The PDK used here is IHP SG13G2 with a modified .lib file: the timing, capacitance and power values were changed, while the .lef, .gds and wire RC files are unchanged. All results below are for the modified .lib, and differ from what the original PDK gives.

==> src/rtl/card_dealer.sv <==
// Card dealer: a 52-card deck dealt without replacement. A free-running LFSR
// picks a start index, then a linear probe walks forward to the next undealt card.
`timescale 1ns/1ps
module card_dealer (
    input  logic       Clock,
    input  logic       reset_n,
    input  logic       draw_req,
    input  logic       shuffle,
    output logic       card_valid,
    output logic [4:0] card_val,
    output logic [3:0] card_rank,
    output logic [1:0] card_suit,
    output logic       busy,
    output logic       draw_err,
    output logic [5:0] cards_left
);

    typedef enum logic {
        ST_IDLE = 1'b0,
        ST_SEEK = 1'b1
    } state_t;

    state_t      r_state;
    logic [5:0]  r_lfsr;
    logic [51:0] r_used;
    logic [5:0]  r_idx;
    logic [5:0]  r_cards_left;
    logic        r_card_valid;
    logic        r_draw_err;
    logic [4:0]  r_card_val;
    logic [3:0]  r_card_rank;
    logic [1:0]  r_card_suit;

    state_t      w_state_nxt;
    logic [51:0] w_used_nxt;
    logic [5:0]  w_idx_nxt;
    logic [5:0]  w_cards_left_nxt;
    logic        w_card_valid_nxt;
    logic        w_draw_err_nxt;
    logic [4:0]  w_card_val_nxt;
    logic [3:0]  w_card_rank_nxt;
    logic [1:0]  w_card_suit_nxt;
    logic [5:0]  w_lfsr_idx;
    logic [3:0]  w_probe_rank;

    function automatic logic [1:0] suit_of(input logic [5:0] idx);
        logic [1:0] s;
        if (idx >= 6'd39)      s = 2'd3;
        else if (idx >= 6'd26) s = 2'd2;
        else if (idx >= 6'd13) s = 2'd1;
        else                   s = 2'd0;
        return s;
    endfunction

    function automatic logic [3:0] rank_of(input logic [5:0] idx);
        logic [5:0] t;
        if (idx >= 6'd39)      t = idx - 6'd39;
        else if (idx >= 6'd26) t = idx - 6'd26;
        else if (idx >= 6'd13) t = idx - 6'd13;
        else                   t = idx;
        return t[3:0];
    endfunction

    // Face cards count 10, the ace counts 1.
    function automatic logic [4:0] value_of(input logic [3:0] rank);
        logic [4:0] v;
        if (rank == 4'd0)      v = 5'd1;
        else if (rank <= 4'd9) v = {1'b0, rank} + 5'd1;
        else                   v = 5'd10;
        return v;
    endfunction

    assign w_lfsr_idx   = (r_lfsr < 6'd52) ? r_lfsr : (r_lfsr - 6'd52);
    assign w_probe_rank = rank_of(r_idx);

    // Next-state, deck-mask and output-register values.
    always_comb begin
        w_state_nxt      = r_state;
        w_used_nxt       = r_used;
        w_idx_nxt        = r_idx;
        w_cards_left_nxt = r_cards_left;
        w_card_valid_nxt = 1'b0;
        w_draw_err_nxt   = 1'b0;
        w_card_val_nxt   = r_card_val;
        w_card_rank_nxt  = r_card_rank;
        w_card_suit_nxt  = r_card_suit;
        case (r_state)
            ST_IDLE: begin
                if (shuffle) begin
                    w_used_nxt       = 52'd0;
                    w_cards_left_nxt = 6'd52;
                end else if (draw_req) begin
                    if (r_cards_left == 6'd0) begin
                        w_draw_err_nxt = 1'b1;
                    end else begin
                        w_idx_nxt   = w_lfsr_idx;
                        w_state_nxt = ST_SEEK;
                    end
                end else begin
                    w_state_nxt = ST_IDLE;
                end
            end
            ST_SEEK: begin
                // A shuffle aborts the search even if this probe would have hit.
                if (shuffle) begin
                    w_used_nxt       = 52'd0;
                    w_cards_left_nxt = 6'd52;
                    w_state_nxt      = ST_IDLE;
                end else if (!r_used[r_idx]) begin
                    w_used_nxt       = r_used | (52'd1 << r_idx);
                    w_cards_left_nxt = r_cards_left - 6'd1;
                    w_card_valid_nxt = 1'b1;
                    w_card_rank_nxt  = w_probe_rank;
                    w_card_suit_nxt  = suit_of(r_idx);
                    w_card_val_nxt   = value_of(w_probe_rank);
                    w_state_nxt      = ST_IDLE;
                end else begin
                    w_idx_nxt = (r_idx == 6'd51) ? 6'd0 : (r_idx + 6'd1);
                end
            end
            default: begin
                w_state_nxt = ST_IDLE;
            end
        endcase
    end

    // State register.
    always_ff @(posedge Clock or negedge reset_n) begin
        if (!reset_n) begin
            r_state <= ST_IDLE;
        end else begin
            r_state <= w_state_nxt;
        end
    end

    // Free-running LFSR, deck bookkeeping and registered outputs.
    always_ff @(posedge Clock or negedge reset_n) begin
        if (!reset_n) begin
            r_lfsr       <= 6'd1;
            r_used       <= 52'd0;
            r_idx        <= 6'd0;
            r_cards_left <= 6'd52;
            r_card_valid <= 1'b0;
            r_draw_err   <= 1'b0;
            r_card_val   <= 5'd0;
            r_card_rank  <= 4'd0;
            r_card_suit  <= 2'd0;
        end else begin
            r_lfsr       <= {r_lfsr[4:0], r_lfsr[5] ^ r_lfsr[4]};
            r_used       <= w_used_nxt;
            r_idx        <= w_idx_nxt;
            r_cards_left <= w_cards_left_nxt;
            r_card_valid <= w_card_valid_nxt;
            r_draw_err   <= w_draw_err_nxt;
            r_card_val   <= w_card_val_nxt;
            r_card_rank  <= w_card_rank_nxt;
            r_card_suit  <= w_card_suit_nxt;
        end
    end

    assign card_valid = r_card_valid;
    assign card_val   = r_card_val;
    assign card_rank  = r_card_rank;
    assign card_suit  = r_card_suit;
    assign busy       = (r_state == ST_SEEK);
    assign draw_err   = r_draw_err;
    assign cards_left = r_cards_left;

endmodule

==> config.mk <==
export PLATFORM = ihp-sg13g2
export DESIGN_NAME = card_dealer
export DESIGN_NICKNAME = d
export VERILOG_FILES = /design/src/rtl/card_dealer.sv
export SDC_FILE = /design/constraint.sdc
export NUM_CORES = 1
export LEC_CHECK = 0
export ABC_AREA = 1
export BUFFER_PORTS_ARGS = -buffer_cell sg13g2_buf_2
export CAP_MARGIN = 20
export CORE_ASPECT_RATIO = 2
export CORE_MARGIN = 24
export CORE_UTILIZATION = 28
export DETAILED_ROUTE_END_ITERATION = 8
export GPL_TIMING_DRIVEN = 0
export LIB_FILES = /design/modified/sg13g2_stdcell_typ_1p20V_25C.lib
export PLACE_DENSITY = 0.51
export REMOVE_ABC_BUFFERS = 1
export SYNTH_ARGS = -nofsm -noshare
export SYNTH_HDL_FRONTEND = slang
export SYNTH_SLANG_ARGS = --single-unit
==> constraint.sdc <==
create_clock -name Clock -period 1.5 [get_ports Clock]
set_input_delay 0.075 -clock Clock [delete_from_list [all_inputs] [get_ports Clock]]
set_output_delay 0.075 -clock Clock [all_outputs]
set_load 0.05 [all_outputs]
==> ihp-sg13g2_excerpts/config.mk <==
# Excerpt of ihp-sg13g2/config.mk
# The design's config.mk overrides what is set with ?=.
export DONT_USE_CELLS += \
sg13g2_lgcp_1 \
sg13g2_sighold \
sg13g2_slgcp_1 \
sg13g2_dfrbp_2
export IO_PLACER_V ?= Metal2
export IO_PLACER_H ?= Metal3
export MIN_ROUTING_LAYER    ?= Metal2
export MAX_ROUTING_LAYER    ?= Metal5
==> ihp-sg13g2_excerpts/tech.lef <==
# Excerpt of ihp-sg13g2/lef/sg13g2_tech.lef
LAYER Metal2
  TYPE ROUTING ;
  DIRECTION VERTICAL ;
  PITCH 0.48 ;
  WIDTH 0.20 ;
END Metal2
LAYER Metal3
  TYPE ROUTING ;
  DIRECTION HORIZONTAL ;
  PITCH 0.42 ;
  WIDTH 0.20 ;
END Metal3
LAYER Metal4
  TYPE ROUTING ;
  DIRECTION VERTICAL ;
  PITCH 0.48 ;
  WIDTH 0.20 ;
END Metal4
LAYER Metal5
  TYPE ROUTING ;
  DIRECTION HORIZONTAL ;
  PITCH 0.42 ;
  WIDTH 0.20 ;
END Metal5
# Excerpt of ihp-sg13g2/lef/sg13g2_stdcell.lef
SITE CoreSite
  CLASS CORE ;
  SIZE 0.48 BY 3.78 ;
END CoreSite
==> ihp-sg13g2_excerpts/setRC.tcl <==
# Excerpt of ihp-sg13g2/setRC.tcl
# kohm/um and pF/um, for estimates until the routed wires are extracted.
set_layer_rc -layer Metal2 -resistance 2.53519E-03 -capacitance 1.69121E-04
set_layer_rc -layer Metal3 -resistance 1.54329E-03 -capacitance 1.82832E-04
set_layer_rc -layer Metal4 -resistance 6.31424E-04 -capacitance 1.66454E-04
set_layer_rc -layer Metal5 -resistance 6.84051E-04 -capacitance 8.57431E-05
set_wire_rc -signal -resistance 2.07259E-03 -capacitance 1.73072E-04
set_wire_rc -clock -resistance 2.48603E-03 -capacitance 1.44812E-04
==> ihp-sg13g2_excerpts/modified/cells.lib <==
/* modified .lib (not the original values) */
/* An excerpt, not the whole library; the values are the modified ones that the flow read. Cells:
   for some kinds of gate, the type with the most total area after synthesis of the first run. Some
   cells of the worst setup path after synthesis of the first run are included. Some of that path's
   arcs have their delay table, with only the index points near the path's slews and loads. The
   other tables are samples, cut to their first index points. Other cells, attributes and tables are
   omitted. */
/* /design/modified/sg13g2_stdcell_typ_1p20V_25C.lib (modified) */
library (sg13g2_stdcell_typ_1p20V_25C) {
  delay_model : table_lookup;
  capacitive_load_unit (1,pf);
  leakage_power_unit : "1pW";
  time_unit : "1ns";
  voltage_unit : "1V";
  nom_voltage : 1.2;
  power_lut_template (POWER_7x7ds1) {
    variable_1 : input_transition_time;
    variable_2 : total_output_net_capacitance;
  }
  lu_table_template (TIMING_DELAY_7x7ds1) {
    variable_1 : input_net_transition;
    variable_2 : total_output_net_capacitance;
  }
  power_lut_template (passive_POWER_7x1ds1) {
    variable_1 : input_transition_time;
  }
  cell (sg13g2_a21oi_1) {
    area : 9.072;
    cell_leakage_power : 230.099;
    pin (Y) {
      direction : "output";
      function : "!((A1*A2)+B1)";
      timing () {
        related_pin : "A1";
        timing_sense : negative_unate;
        timing_type : combinational;
        cell_fall (TIMING_DELAY_7x7ds1) {
          index_1 ("0.0186, 0.0966");
          index_2 ("0.001, 0.0234");
          values ( \
            "0.0240872, 0.081909", \
            "0.0418659, 0.107535" \
          );
        }
      }
    }
    pin (A1) {
      direction : "input";
      capacitance : 0.00340573;
    }
    pin (A2) {
      direction : "input";
      capacitance : 0.00344592;
    }
    pin (B1) {
      direction : "input";
      capacitance : 0.00325247;
    }
  }
  cell (sg13g2_and2_1) {
    area : 9.072;
    cell_leakage_power : 286.229;
    pin (X) {
      direction : "output";
      function : "(A*B)";
      timing () {
        related_pin : "A";
        timing_sense : positive_unate;
        timing_type : combinational;
        cell_rise (TIMING_DELAY_7x7ds1) {
          index_1 ("0.0186, 0.0966");
          index_2 ("0.001, 0.0234, 0.039");
          values ( \
            "0.0470712, 0.0959082, 0.126937", \
            "0.0699259, 0.119454, 0.150429" \
          );
        }
      }
    }
    pin (A) {
      direction : "input";
      capacitance : 0.0021866;
    }
    pin (B) {
      direction : "input";
      capacitance : 0.00218106;
    }
  }
  cell (sg13g2_buf_16) {
    area : 45.36;
    pin (X) {
      direction : "output";
      function : "A";
      timing () {
        related_pin : "A";
        timing_sense : positive_unate;
        timing_type : combinational;
        cell_rise (TIMING_DELAY_7x7ds1) {
          index_1 ("0.0186, 0.0966");
          index_2 ("0.001, 0.3744");
          values ( \
            "0.0358205, 0.0831629", \
            "0.0599104, 0.108017" \
          );
        }
      }
    }
    pin (A) {
      direction : "input";
      capacitance : 0.0175614;
    }
  }
  cell (sg13g2_buf_8) {
    area : 23.5872;
    cell_leakage_power : 1399.23;
    pin (X) {
      direction : "output";
      function : "A";
    }
    pin (A) {
      direction : "input";
      capacitance : 0.00882275;
    }
  }
  cell (sg13g2_dfrbpq_1) {
    area : 48.9888;
    cell_leakage_power : 934.244;
    pin (Q) {
      direction : "output";
      function : "IQ";
      timing () {
        related_pin : "CLK";
        timing_sense : non_unate;
        timing_type : rising_edge;
        cell_rise (TIMING_DELAY_7x7ds1) {
          index_1 ("0.0186, 0.0966, 0.174");
          index_2 ("0.001, 0.0234");
          values ( \
            "0.101603, 0.144011", \
            "0.126024, 0.168806", \
            "0.142709, 0.185413" \
          );
        }
      }
    }
    pin (CLK) {
      direction : "input";
      capacitance : 0.00246502;
      internal_power () {
        rise_power (passive_POWER_7x1ds1) {
          index_1 ("0.0186, 0.0966, 0.174");
          values ( \
            "0.0148027, 0.0142851, 0.0143204" \
          );
        }
      }
    }
    pin (D) {
      direction : "input";
      capacitance : 0.00126346;
    }
    pin (RESET_B) {
      direction : "input";
      capacitance : 0.00452713;
    }
    ff (IQ,IQN) {
      clear : "RESET_B'";
      clocked_on : "CLK";
      next_state : "D";
    }
  }
  cell (sg13g2_inv_1) {
    area : 5.4432;
    cell_leakage_power : 80.0141;
    pin (Y) {
      direction : "output";
      function : "!(A)";
      timing () {
        related_pin : "A";
        timing_sense : negative_unate;
        timing_type : combinational;
        cell_fall (TIMING_DELAY_7x7ds1) {
          index_1 ("0.0186, 0.0966");
          index_2 ("0.001, 0.0234");
          values ( \
            "0.0137198, 0.0497823", \
            "0.0273821, 0.0813165" \
          );
        }
      }
    }
    pin (A) {
      direction : "input";
      capacitance : 0.00272408;
    }
  }
  cell (sg13g2_nand2_1) {
    area : 7.2576;
    cell_leakage_power : 86.1203;
    pin (Y) {
      direction : "output";
      function : "!(A*B)";
      internal_power () {
        related_pin : "B";
        rise_power (POWER_7x7ds1) {
          index_1 ("0.0186, 0.0966");
          index_2 ("0.001, 0.0234, 0.039");
          values ( \
            "0.00174552, 0.00187754, 0.00185545", \
            "0.00160901, 0.00175573, 0.00176038" \
          );
        }
      }
    }
    pin (A) {
      direction : "input";
      capacitance : 0.00328996;
    }
    pin (B) {
      direction : "input";
      capacitance : 0.00339506;
    }
  }
  cell (sg13g2_nand2_2) {
    area : 10.8864;
    pin (Y) {
      direction : "output";
      function : "!(A*B)";
      timing () {
        related_pin : "A";
        timing_sense : negative_unate;
        timing_type : combinational;
        cell_rise (TIMING_DELAY_7x7ds1) {
          index_1 ("0.0186, 0.0966");
          index_2 ("0.001, 0.0468, 0.078");
          values ( \
            "0.0149247, 0.063286, 0.0949482", \
            "0.0284495, 0.094427, 0.127188" \
          );
        }
      }
    }
    pin (A) {
      direction : "input";
      capacitance : 0.00637445;
    }
    pin (B) {
      direction : "input";
      capacitance : 0.00651297;
    }
  }
  cell (sg13g2_nor2_1) {
    area : 7.2576;
    cell_leakage_power : 108.63;
    pin (Y) {
      direction : "output";
      function : "!(A+B)";
      timing () {
        related_pin : "A";
        timing_sense : negative_unate;
        timing_type : combinational;
        cell_rise (TIMING_DELAY_7x7ds1) {
          index_1 ("0.0186, 0.0966, 0.174");
          index_2 ("0.001, 0.0234");
          values ( \
            "0.0448843, 0.185021", \
            "0.0702033, 0.218323", \
            "0.0839608, 0.24738" \
          );
        }
      }
    }
    pin (A) {
      direction : "input";
      capacitance : 0.00361841;
    }
    pin (B) {
      direction : "input";
      capacitance : 0.00347368;
    }
  }
  cell (sg13g2_o21ai_1) {
    area : 9.072;
    cell_leakage_power : 140.57;
    pin (Y) {
      direction : "output";
      function : "!((A1+A2)*B1)";
      timing () {
        related_pin : "A2";
        timing_sense : negative_unate;
        timing_type : combinational;
        cell_rise (TIMING_DELAY_7x7ds1) {
          index_1 ("0.0186, 0.0966");
          index_2 ("0.001, 0.0234");
          values ( \
            "0.0426932, 0.157946", \
            "0.0641651, 0.183954" \
          );
        }
      }
      internal_power () {
        related_pin : "B1";
        rise_power (POWER_7x7ds1) {
          index_1 ("0.0186, 0.0966");
          index_2 ("0.001, 0.0234");
          values ( \
            "0.00243386, 0.00317192", \
            "0.00221345, 0.00283272" \
          );
        }
      }
    }
    pin (A1) {
      direction : "input";
      capacitance : 0.00293325;
    }
    pin (A2) {
      direction : "input";
      capacitance : 0.00290632;
    }
    pin (B1) {
      direction : "input";
      capacitance : 0.00279238;
    }
  }
  cell (sg13g2_tielo) {
    area : 7.2576;
    cell_leakage_power : 114.539;
    pin (L_LO) {
      direction : "output";
      function : "0";
    }
  }
  cell (sg13g2_xnor2_1) {
    area : 14.5152;
    cell_leakage_power : 255.145;
    pin (Y) {
      direction : "output";
      function : "!(A^B)";
      timing () {
        related_pin : "A";
        timing_sense : non_unate;
        timing_type : combinational;
        cell_rise (TIMING_DELAY_7x7ds1) {
          index_1 ("0.0186, 0.0966");
          index_2 ("0.001, 0.0234");
          values ( \
            "0.0505884, 0.173366", \
            "0.0762022, 0.203282" \
          );
        }
      }
    }
    pin (A) {
      direction : "input";
      capacitance : 0.00646506;
    }
    pin (B) {
      direction : "input";
      capacitance : 0.00585156;
    }
  }
}
(results with the modified .lib)
* The excerpt's cells in the synthesized netlist of the first run
** Cells by type
- dfrbpq_1 :: number 83, area of all instances 4066.1 µm²
- nand2_1 :: number 201, area of all instances 1458.8 µm²
- o21ai_1 :: number 88, area of all instances 798.3 µm²
- a21oi_1 :: number 78, area of all instances 707.6 µm²
- inv_1 :: number 124, area of all instances 675.0 µm²
- buf_8 :: number 7, area of all instances 165.1 µm²
- nand2_2 :: number 12, area of all instances 130.6 µm²
- buf_16 :: number 2, area of all instances 90.7 µm²
- nor2_1 :: number 5, area of all instances 36.3 µm²
- and2_1 :: number 2, area of all instances 18.1 µm²
- xnor2_1 :: number 1, area of all instances 14.5 µm²
- tielo :: number 1, area of all instances 7.3 µm²
- other types (13) :: number 126, area of all instances 1215.6 µm²
- all cells :: number 730, area of all instances 9384.1 µm²

* Cell delays on the worst setup path before layout of the first run
Ideal clock, no wire load.
** Launch
- Kind :: register to register
- Launch clock arrival :: 0.0000 ns
** Arc by arc
- dfrbpq_1 :: arc CLK->Q, edges rise->rise, slew at the input 0.0000 ns, load 0.0179 pF, arc delay 0.1276 ns, arrival at the output 0.1276 ns
- buf_16 :: arc A->X, edges rise->rise, slew at the input 0.0532 ns, load 0.0454 pF, arc delay 0.0522 ns, arrival at the output 0.1798 ns
- nand2_2 :: arc B->Y, edges rise->fall, slew at the input 0.0171 ns, load 0.0348 pF, arc delay 0.0776 ns, arrival at the output 0.2574 ns
- inv_8 :: arc A->Y, edges fall->rise, slew at the input 0.0814 ns, load 0.0446 pF, arc delay 0.0336 ns, arrival at the output 0.2911 ns
- buf_16 :: arc A->X, edges rise->rise, slew at the input 0.0279 ns, load 0.0377 pF, arc delay 0.0434 ns, arrival at the output 0.3344 ns
- nand2_1 :: arc A->Y, edges rise->fall, slew at the input 0.0152 ns, load 0.0027 pF, arc delay 0.0265 ns, arrival at the output 0.3609 ns
- o21ai_1 :: arc B1->Y, edges fall->rise, slew at the input 0.0207 ns, load 0.0028 pF, arc delay 0.0241 ns, arrival at the output 0.3850 ns
- inv_1 :: arc A->Y, edges rise->fall, slew at the input 0.0540 ns, load 0.0033 pF, arc delay 0.0245 ns, arrival at the output 0.4095 ns
- nand2b_1 :: arc B->Y, edges fall->rise, slew at the input 0.0164 ns, load 0.0034 pF, arc delay 0.0235 ns, arrival at the output 0.4330 ns
- a21oi_1 :: arc A1->Y, edges rise->fall, slew at the input 0.0202 ns, load 0.0034 pF, arc delay 0.0308 ns, arrival at the output 0.4637 ns
- a21oi_1 :: arc A1->Y, edges fall->rise, slew at the input 0.0258 ns, load 0.0065 pF, arc delay 0.0500 ns, arrival at the output 0.5138 ns
- a21oi_2 :: arc B1->Y, edges rise->fall, slew at the input 0.0507 ns, load 0.0161 pF, arc delay 0.0302 ns, arrival at the output 0.5439 ns
- nand2_2 :: arc A->Y, edges fall->rise, slew at the input 0.0438 ns, load 0.0096 pF, arc delay 0.0294 ns, arrival at the output 0.5733 ns
- nand2_2 :: arc A->Y, edges rise->fall, slew at the input 0.0272 ns, load 0.0087 pF, arc delay 0.0346 ns, arrival at the output 0.6079 ns
- buf_8 :: arc A->X, edges fall->fall, slew at the input 0.0304 ns, load 0.0302 pF, arc delay 0.0506 ns, arrival at the output 0.6584 ns
- buf_8 :: arc A->X, edges fall->fall, slew at the input 0.0174 ns, load 0.0487 pF, arc delay 0.0507 ns, arrival at the output 0.7092 ns
- buf_8 :: arc A->X, edges fall->fall, slew at the input 0.0215 ns, load 0.0274 pF, arc delay 0.0472 ns, arrival at the output 0.7563 ns
- o21ai_1 :: arc A2->Y, edges fall->rise, slew at the input 0.0166 ns, load 0.0012 pF, arc delay 0.0434 ns, arrival at the output 0.7998 ns
** At the end point
- Arrival time :: 0.7998 ns
- Data required time :: 1.4213 ns
- Setup slack :: 0.6215 ns

(results with the modified .lib)
==> impl_metrics.py, run 1 <==
metrics = {
    "run_status": {
        "outcome": "finished, violations left",
        "violations": "max-fanout violations",
    },
    "timing": {
        "finalHoldViolations": 0,
        "finalCritPeriodShare_pct": 92.5,
        "skew_ps": 3.32,
        "drv_fanout": 1,
        "worst_slew_pin_slew_ps": 306,
        "maxSlewViolCount": 0,
        "setup_viol": 0,
        "slew_headroom_pct": 87.8,
        "timing.fmax_ghz": 0.721,
        "timing.hold.ws_ps": 131,
        "period_minus_slack_ps": 1390,
    },
    "global_route": {
        "grt_start_max_net_pins": 17,
        "antenna_found_initial": 0,
        "grt_usage_pct": 5.70,
        "grt_pass1_vias": 4741,
        "grt_pass1_wl_mm": 33.6,
        "overflow": 0,
    },
    "finish": {
        "fin_area_sq_um": 10600,
        "post_layout_nonfiller_instances": 815,
        "insertedDiodeCount": 0,
        "final_nets": 808,
        "syn2layout_area_growth_pct": 12.6,
        "drive_gt1_share_pct": 14.1,
        "nFillCells": 2257,
    },
    "floorplan": {
        "core_area_sq_um": 32700,
        "fp.dieH_microns": 307,
        "die-area_sq_um": 54500,
        "num_rows": 67,
        "die_w_microns": 177,
        "nWellTaps": 0,
        "ios": 24,
        "initial_core_util_pct": 28.7,
    },
    "critical_path": {
        "crit_arrival_ps": 1490,
        "cp_max_fo": 8,
        "path_class": "reg -> reg",
        "cp-start-kind": "register",
        "required_ps": 1600,
        "cp-end-kind": "register",
    },
    "power_and_ir_drop": {
        "p_leak_nw": 2760,
        "finalPower_mw": 9.39,
        "irDropWorstVdd_v": 0.0109,
        "p_per_area_nw_per_um2": 888,
    },
    "route": {
        "drtAntennaViolNets": 0,
        "wl_per_cell_microns": 27.3,
        "metal2_length_mm": 12.8,
        "dr_wl_metal4_mm": 1.70,
        "vias_per_cell": 6.06,
        "wl_metal3_mm": 7.75,
        "drt_first_pass_iters": 4,
        "drt_iter0_drc": 295,
        "drc_errors": 0,
        "vias": 4935,
        "finalWirelength_mm": 22.2,
    },
    "placed_design": {
        "place_hpwl_mm": 17.1,
        "dp.cells": 785,
        "port_buffers": 22,
        "place_area_sq_um": 9570,
        "place.gp.congestion": 0.482,
    },
    "synth": {
        "syn_inst": 730,
        "synth_cell_types": 25,
        "syn_area_sq_um": 9380,
        "ys_warn_count": 1,
        "ys_ff_latch": 83,
        "seq_area_frac_synth_pct": 43.3,
        "synth.avg_cell_area_sq_um": 12.9,
    },
    "cts": {
        "cts_max_path_buffers": 2,
        "h-tree-depth": 4,
        "clkLatencyLatePin_ps": 180,
        "cts-root-buf": "buf_8",
        "cts_buffers": 17,
        "cts.clk_slew.worst_paths_ps": 20,
        "cts_tree": "built",
        "clkSinkCount": 83,
    },
    "run": {
        "max_cap_viol_count": 0,
    },
    "worst_hold_path": {
        "hp-class": "reg -> reg",
    },
}
==> kinds of logic (layout without fill, tap and decap cells) <==
kind of cell	after synthesis	in the layout	synth area share, %
AO/OA/AOI/OAI	173	173	17.1
XOR/XNOR	1	1	0.155
buffers and inverters	177	262	14.4
flip-flops	83	83	43.3
other	1	1	0.0773
AND/OR/NAND/NOR	295	295	24.9
==> area by class of cell <==
type / count / area (sq um) / area share, %
Sequential cell: 83 / 4070 / 38.5
Multi-Input combinational cell: 469 / 3960 / 37.5
Timing Repair Buffer: 98 / 884 / 8.36
Clock buffer: 30 / 867 / 8.20
Inverter: 134 / 786 / 7.43
Tie cell: 1 / 7.26 / 0.0687
==> metal layers <==
metal / vias up / GRT usage [%] / share of wire, %
Metal4: 2 / 0.575 / 7.7
Metal2: 2241 / 16.5 / 57
Metal5: - / 0 / 0.013
Metal1: 2527 / - / -
Metal3: 165 / 6.83 / 35
==> worst max-delay path, stage by stage (launching register included) <==
cell,delay [ps]
dfrbpq_1,130
buf_4,90
buf_4,90
nand2_2,110
inv_8,40
buf_2,90
nand2_1,50
nand2_1,30
inv_1,20
a21oi_1,110
a21oi_1,40
nand2_1,40
a21oi_2,50
a21oi_2,40
buf_1,80
buf_1,120
nand2_2,110
nand2_1,40
nand2_1,40
==> cells in the mapped netlist (all sizes together) <==
cell type	instances	area, sq um
nand2	213	1590
inv	134	780
o21ai	88	798
a21oi	84	795
dfrbpq	83	4070
nand3	66	599
buf	43	570
nand2b	5	45.4
nor2	5	36.3
and2	2	18.1
nand3b	2	25.4
a21o	1	12.7
nand4	1	10.9
nor3	1	16.3
tielo	1	7.26
xnor2	1	14.5
==> through the flow <==
stage	setup slack [ps]	utilization, %	setup TNS, ps
after floorplan	56.3	-	0
after global placement	-672	27.6	-36460
after detailed placement	-476	29.3	-28730
after CTS	21.6	32.1	0
after global routing	-0.137	32.3	-0.137
final	113	32.3	0
==> placed cells by master, fill, tap and decap left out, drive strengths merged, types with 5 or more instances in the layout <==
cell type and count:
a21oi 84, nand2 213, buf 126, nand2b 5, nand3 66, nor2 5, inv 134, o21ai 88
dfrbpq 83
==> sequential cells by signal, summed over array words and instances, names as in the netlist, 2 cells and up <==
name and count:
r_idx 6, card_val 4, r_lfsr 6, card_rank 4, r_used 52, cards_left 6, card_suit 2
==> repair_timing <==
action | in CTS | in global routing
setup endpoints to repair | 76 | 65
hold buffers | 2 | 0
gates resized for setup | 25 | 19
pin swaps | 1 | 0
setup buffers | 2 | 0
endpoints found under the hold margin | 3 | 0
==> final timing paths <==
kind	start	endpoint	slack [ps]	cells past startpoint
worst max-delay path	r_idx[1]$_DFFE_PN0P_	r_idx[2]$_DFFE_PN0P_	110	18
worst min-delay path	r_lfsr[1]$_DFF_PN0_	r_lfsr[2]$_DFF_PN0_	130	0
worst max register to register	r_idx[1]$_DFFE_PN0P_	r_idx[2]$_DFFE_PN0P_	110	18
worst min register to register	r_lfsr[1]$_DFF_PN0_	r_lfsr[2]$_DFF_PN0_	130	0
max in group asynchronous	reset_n	r_used[11]$_DFFE_PN0P_	1050	4
min in group asynchronous	reset_n	r_used[30]$_DFFE_PN0P_	220	3
==> power breakdown <==
part	total, mW	internal [mW]	switching (mW)
Combinational	1.65	0.505	1.15
Clock	3.33	2.57	0.755
Sequential	4.41	4.34	0.0794
Power figures use the tool's default switching activity.
==> inputs of run 2 (changes only) <==
--- a/config.mk
+++ b/config.mk
@@ -5,7 +5,6 @@
 export SDC_FILE = /design/constraint.sdc
 export NUM_CORES = 1
 export LEC_CHECK = 0
-export ABC_AREA = 1
 export BUFFER_PORTS_ARGS = -buffer_cell sg13g2_buf_2
 export CAP_MARGIN = 20
 export CORE_ASPECT_RATIO = 2
(results with the modified .lib)
==> run 2 against run 1 <==
  * The flow now finishes without violations
  * Sequential cell count unchanged
  * Sequential share of layout area increased by 4.5 points
  * Critical path depth decreased by 7
  * Fmax decreased by 2.3%
  * Via count decreased by 20%
  * Setup slack got worse by 32 ps
  * Design area decreased by 10%
  * Register-to-register slack got worse by 30 ps
  * Count of clock-buffer cells in the layout decreased by 2
  * Clock skew about the same
  * Largest power group unchanged
==> impl_metrics.py, run 2 <==
metrics = {
    "route": {
        "drc_errors": 0,
        "drt_iter0_drc": 263,
        "finalWirelength_mm": 18.1,
        "wl_per_cell_microns": 31.3,
        "vias_per_cell": 6.85,
        "vias": 3966,
        "drt_first_pass_iters": 4,
        "drtAntennaViolNets": 0,
    },
    "timing": {
        "worst_slew_pin_slew_ps": 521,
        "timing.fmax_ghz": 0.704,
        "skew_ps": 3.69,
        "setup_viol": 0,
        "finalCritPeriodShare_pct": 94.6,
        "period_minus_slack_ps": 1420,
        "setup_tns_ps": 0,
        "slew_headroom_pct": 79.2,
        "finalHoldViolations": 0,
        "drv_fanout": 0,
        "maxSlewViolCount": 0,
        "rsz0062_at_grt": "false",
    },
    "global_route": {
        "antenna_found_initial": 0,
        "grt_pass1_wl_mm": 28.1,
        "grt_pass1_vias": 3886,
        "grt_start_max_net_pins": 9,
        "grt_usage_pct": 5.08,
        "overflow": 0,
    },
    "run_status": {
        "outcome": "finished clean",
    },
    "finish": {
        "nFillCells": 1906,
        "syn2layout_area_growth_pct": 14.8,
        "largest_register_ffs": 52,
        "final_core_util_pct": 32.9,
        "final_nets": 582,
        "regMostFlops": "r_used",
        "fin_area_sq_um": 9470,
        "insertedDiodeCount": 0,
        "final_common_cell": "dfrbpq_1",
        "layout_common_cells": "81 x dfrbpq_1, 63 x nor2_1, 59 x a21oi_1, 55 x buf_1, 40 x inv_1",
        "drive_gt1_share_pct": 17.6,
    },
    "critical_path": {
        "cp_max_fo": 8,
        "reg2reg_to": "card_val[0]$_DFFE_PN0P_",
        "reg2regPathDepth": 11,
        "cp-start-kind": "register",
        "required_ps": 1590,
        "r2r_slack_ps": 80,
        "worstPathCellList": "buf_4 -> buf_2 -> mux4_1 -> mux2_1 -> a22oi_1 -> and4_1 -> o21ai_1 -> buf_2 -> buf_1 -> inv_1 -> mux2_1",
        "crit_arrival_ps": 1510,
        "cp_num_buf_inv": 5,
        "critical-path-top-delay-family": "multiplexers",
        "slowest_delay_ps": 190,
        "cp-end-kind": "register",
        "path_class": "reg -> reg",
        "critPathSlowestCell": "mux4_1",
        "reg2reg_from": "r_idx[0]$_DFFE_PN0P_",
    },
    "synth": {
        "yosys-top-cells-area": "dfrbpq_1 49%, mux2_1 7.0%, a21oi_1 6.5%",
        "yosys.area.top_type_share_pct": 49.3,
        "netlist_top_cells_count": "83 x dfrbpq_1, 65 x nor2_1, 59 x a21oi_1",
        "syn_area_sq_um": 8250,
        "ys_ff_latch": 83,
        "syn_inst": 498,
        "seq_area_frac_synth_pct": 49.3,
        "synth_most_common_cell": "dfrbpq_1",
        "synth.avg_cell_area_sq_um": 16.6,
        "ys_warn_count": 1,
        "yosys.area.top_type": "dfrbpq_1",
        "synth_cell_types": 32,
        "ys.flop_type": "dfrbpq_1",
    },
    "floorplan": {
        "core_area_sq_um": 28800,
        "fp.dieH_microns": 291,
        "die-area_sq_um": 49300,
        "ios": 24,
        "nWellTaps": 0,
        "die_w_microns": 169,
        "initial_core_util_pct": 28.6,
        "num_rows": 63,
    },
    "cts": {
        "cts.clk_slew.worst_paths_ps": 20,
        "cts_buffers": 25,
        "clkLatencyLatePin_ps": 170,
        "cts_max_path_buffers": 3,
        "h-tree-depth": 4,
        "cts_tree": "built",
        "clkSinkCount": 83,
        "cts-root-buf": "buf_8",
    },
    "placed_design": {
        "place_hpwl_mm": 14.0,
        "port_buffers": 22,
        "place.gp.congestion": 0.490,
        "place_area_sq_um": 8490,
    },
    "worst_hold_path": {
        "hp-class": "in -> async",
    },
    "power_and_ir_drop": {
        "irDropWorstVdd_v": 0.0149,
        "p_per_area_nw_per_um2": 1160,
        "p_leak_nw": 2450,
    },
    "run": {
        "max_cap_viol_count": 0,
    },
}
==> run 2: changes by cell type after synthesis, sizes merged, moves of 6 or more <==
cell	change
mux2	+32
nor3	+11
o21ai	-60
nand2	-193
a21oi	-15
a22oi	+9
inv	-94
nor4	+6
nor2b	+6
mux4	+6
nor2	+70
nand3	-34
==> run 2: worst max path at each step <==
| stage | cells past startpoint | from | slack (ps) | to |
|---|---|---|---|---|
| finish | 11 | r_idx[0]$_DFFE_PN0P_ | 80 | card_val[0]$_DFFE_PN0P_ |
| global route | 11 | r_idx[0]$_DFFE_PN0P_ | 10 | card_val[1]$_DFFE_PN0P_ |
| CTS | 12 | r_idx[0]$_DFFE_PN0P_ | 6 | cards_left[4]$_DFFE_PN1P_ |
| detailed placement | 10 | r_idx[1]$_DFFE_PN0P_ | -390 | card_val[1]$_DFFE_PN0P_ |
| global placement | 7 | r_idx[1]$_DFFE_PN0P_ | -1080 | r_used[30]$_DFFE_PN0P_ |
| floorplan | 7 | r_idx[1]$_DFFE_PN0P_ | -380 | r_used[16]$_DFFE_PN0P_ |
==> run 2: cell families (layout without fill, tap and decap cells) <==
| logic type | count (synthesis) | after routing | synth area share, % |
|---|---|---|---|
| AO/OA/AOI/OAI | 115 | 115 | 14.0 |
| XOR/XNOR | 3 | 3 | 0.528 |
| buffers and inverters | 82 | 163 | 7.70 |
| flip-flops | 83 | 83 | 49.3 |
| multiplexers | 38 | 38 | 9.81 |
| other | 1 | 1 | 0.0880 |
| AND/OR/NAND/NOR | 176 | 176 | 18.6 |
==> run 2: stage by stage <==
stage | hold slack [ps] | cells | setup slack, ps | power, mW
final | 128 | 579 | 80.4 | 11.0
after global routing | 123 | 579 | 11.3 | 11.4
after floorplan | 108 | 456 | -381 | 6.66
after CTS | 110 | 576 | 5.68 | 11.0
after global placement | 128 | 478 | -1080 | 7.40
after detailed placement | 131 | 541 | -389 | 7.66
==> run 2: repair_timing <==
item | CTS | global route
setup buffers | 8 | 5
hold buffers | 0 | 0
gates resized for setup | 22 | 7
pin swaps | 4 | 5
endpoints found under the setup margin | 76 | 33
==> run 2: cell type report <==
class | instances | area, sq um | area share, %
flip-flops and latches | 83 | 4070 | 43.0
multi-input cells | 332 | 3600 | 38.0
clock buffers | 28 | 791 | 8.35
repair buffers | 95 | 789 | 8.33
inverters | 40 | 218 | 2.30
tie cells | 1 | 7.26 | 0.0766
==> run 2: metal layers <==
metal | vias to the layer above | part of all wire (%) | track usage, % | wire (microns)
Metal1 | 1941 | - | - | -
Metal2 | 1835 | 56 | 14.2 | 10100
Metal3 | 182 | 35 | 6.07 | 6270
Metal4 | 8 | 9.6 | 1.07 | 1750
Metal5 | - | 0.12 | 0 | 21
==> run 2: power by group <==
group / switching (mW) / internal [mW] / total [mW]
registers: 0.115 / 4.49 / 4.61
logic: 1.91 / 1.37 / 3.27
clock network: 0.708 / 2.42 / 3.13
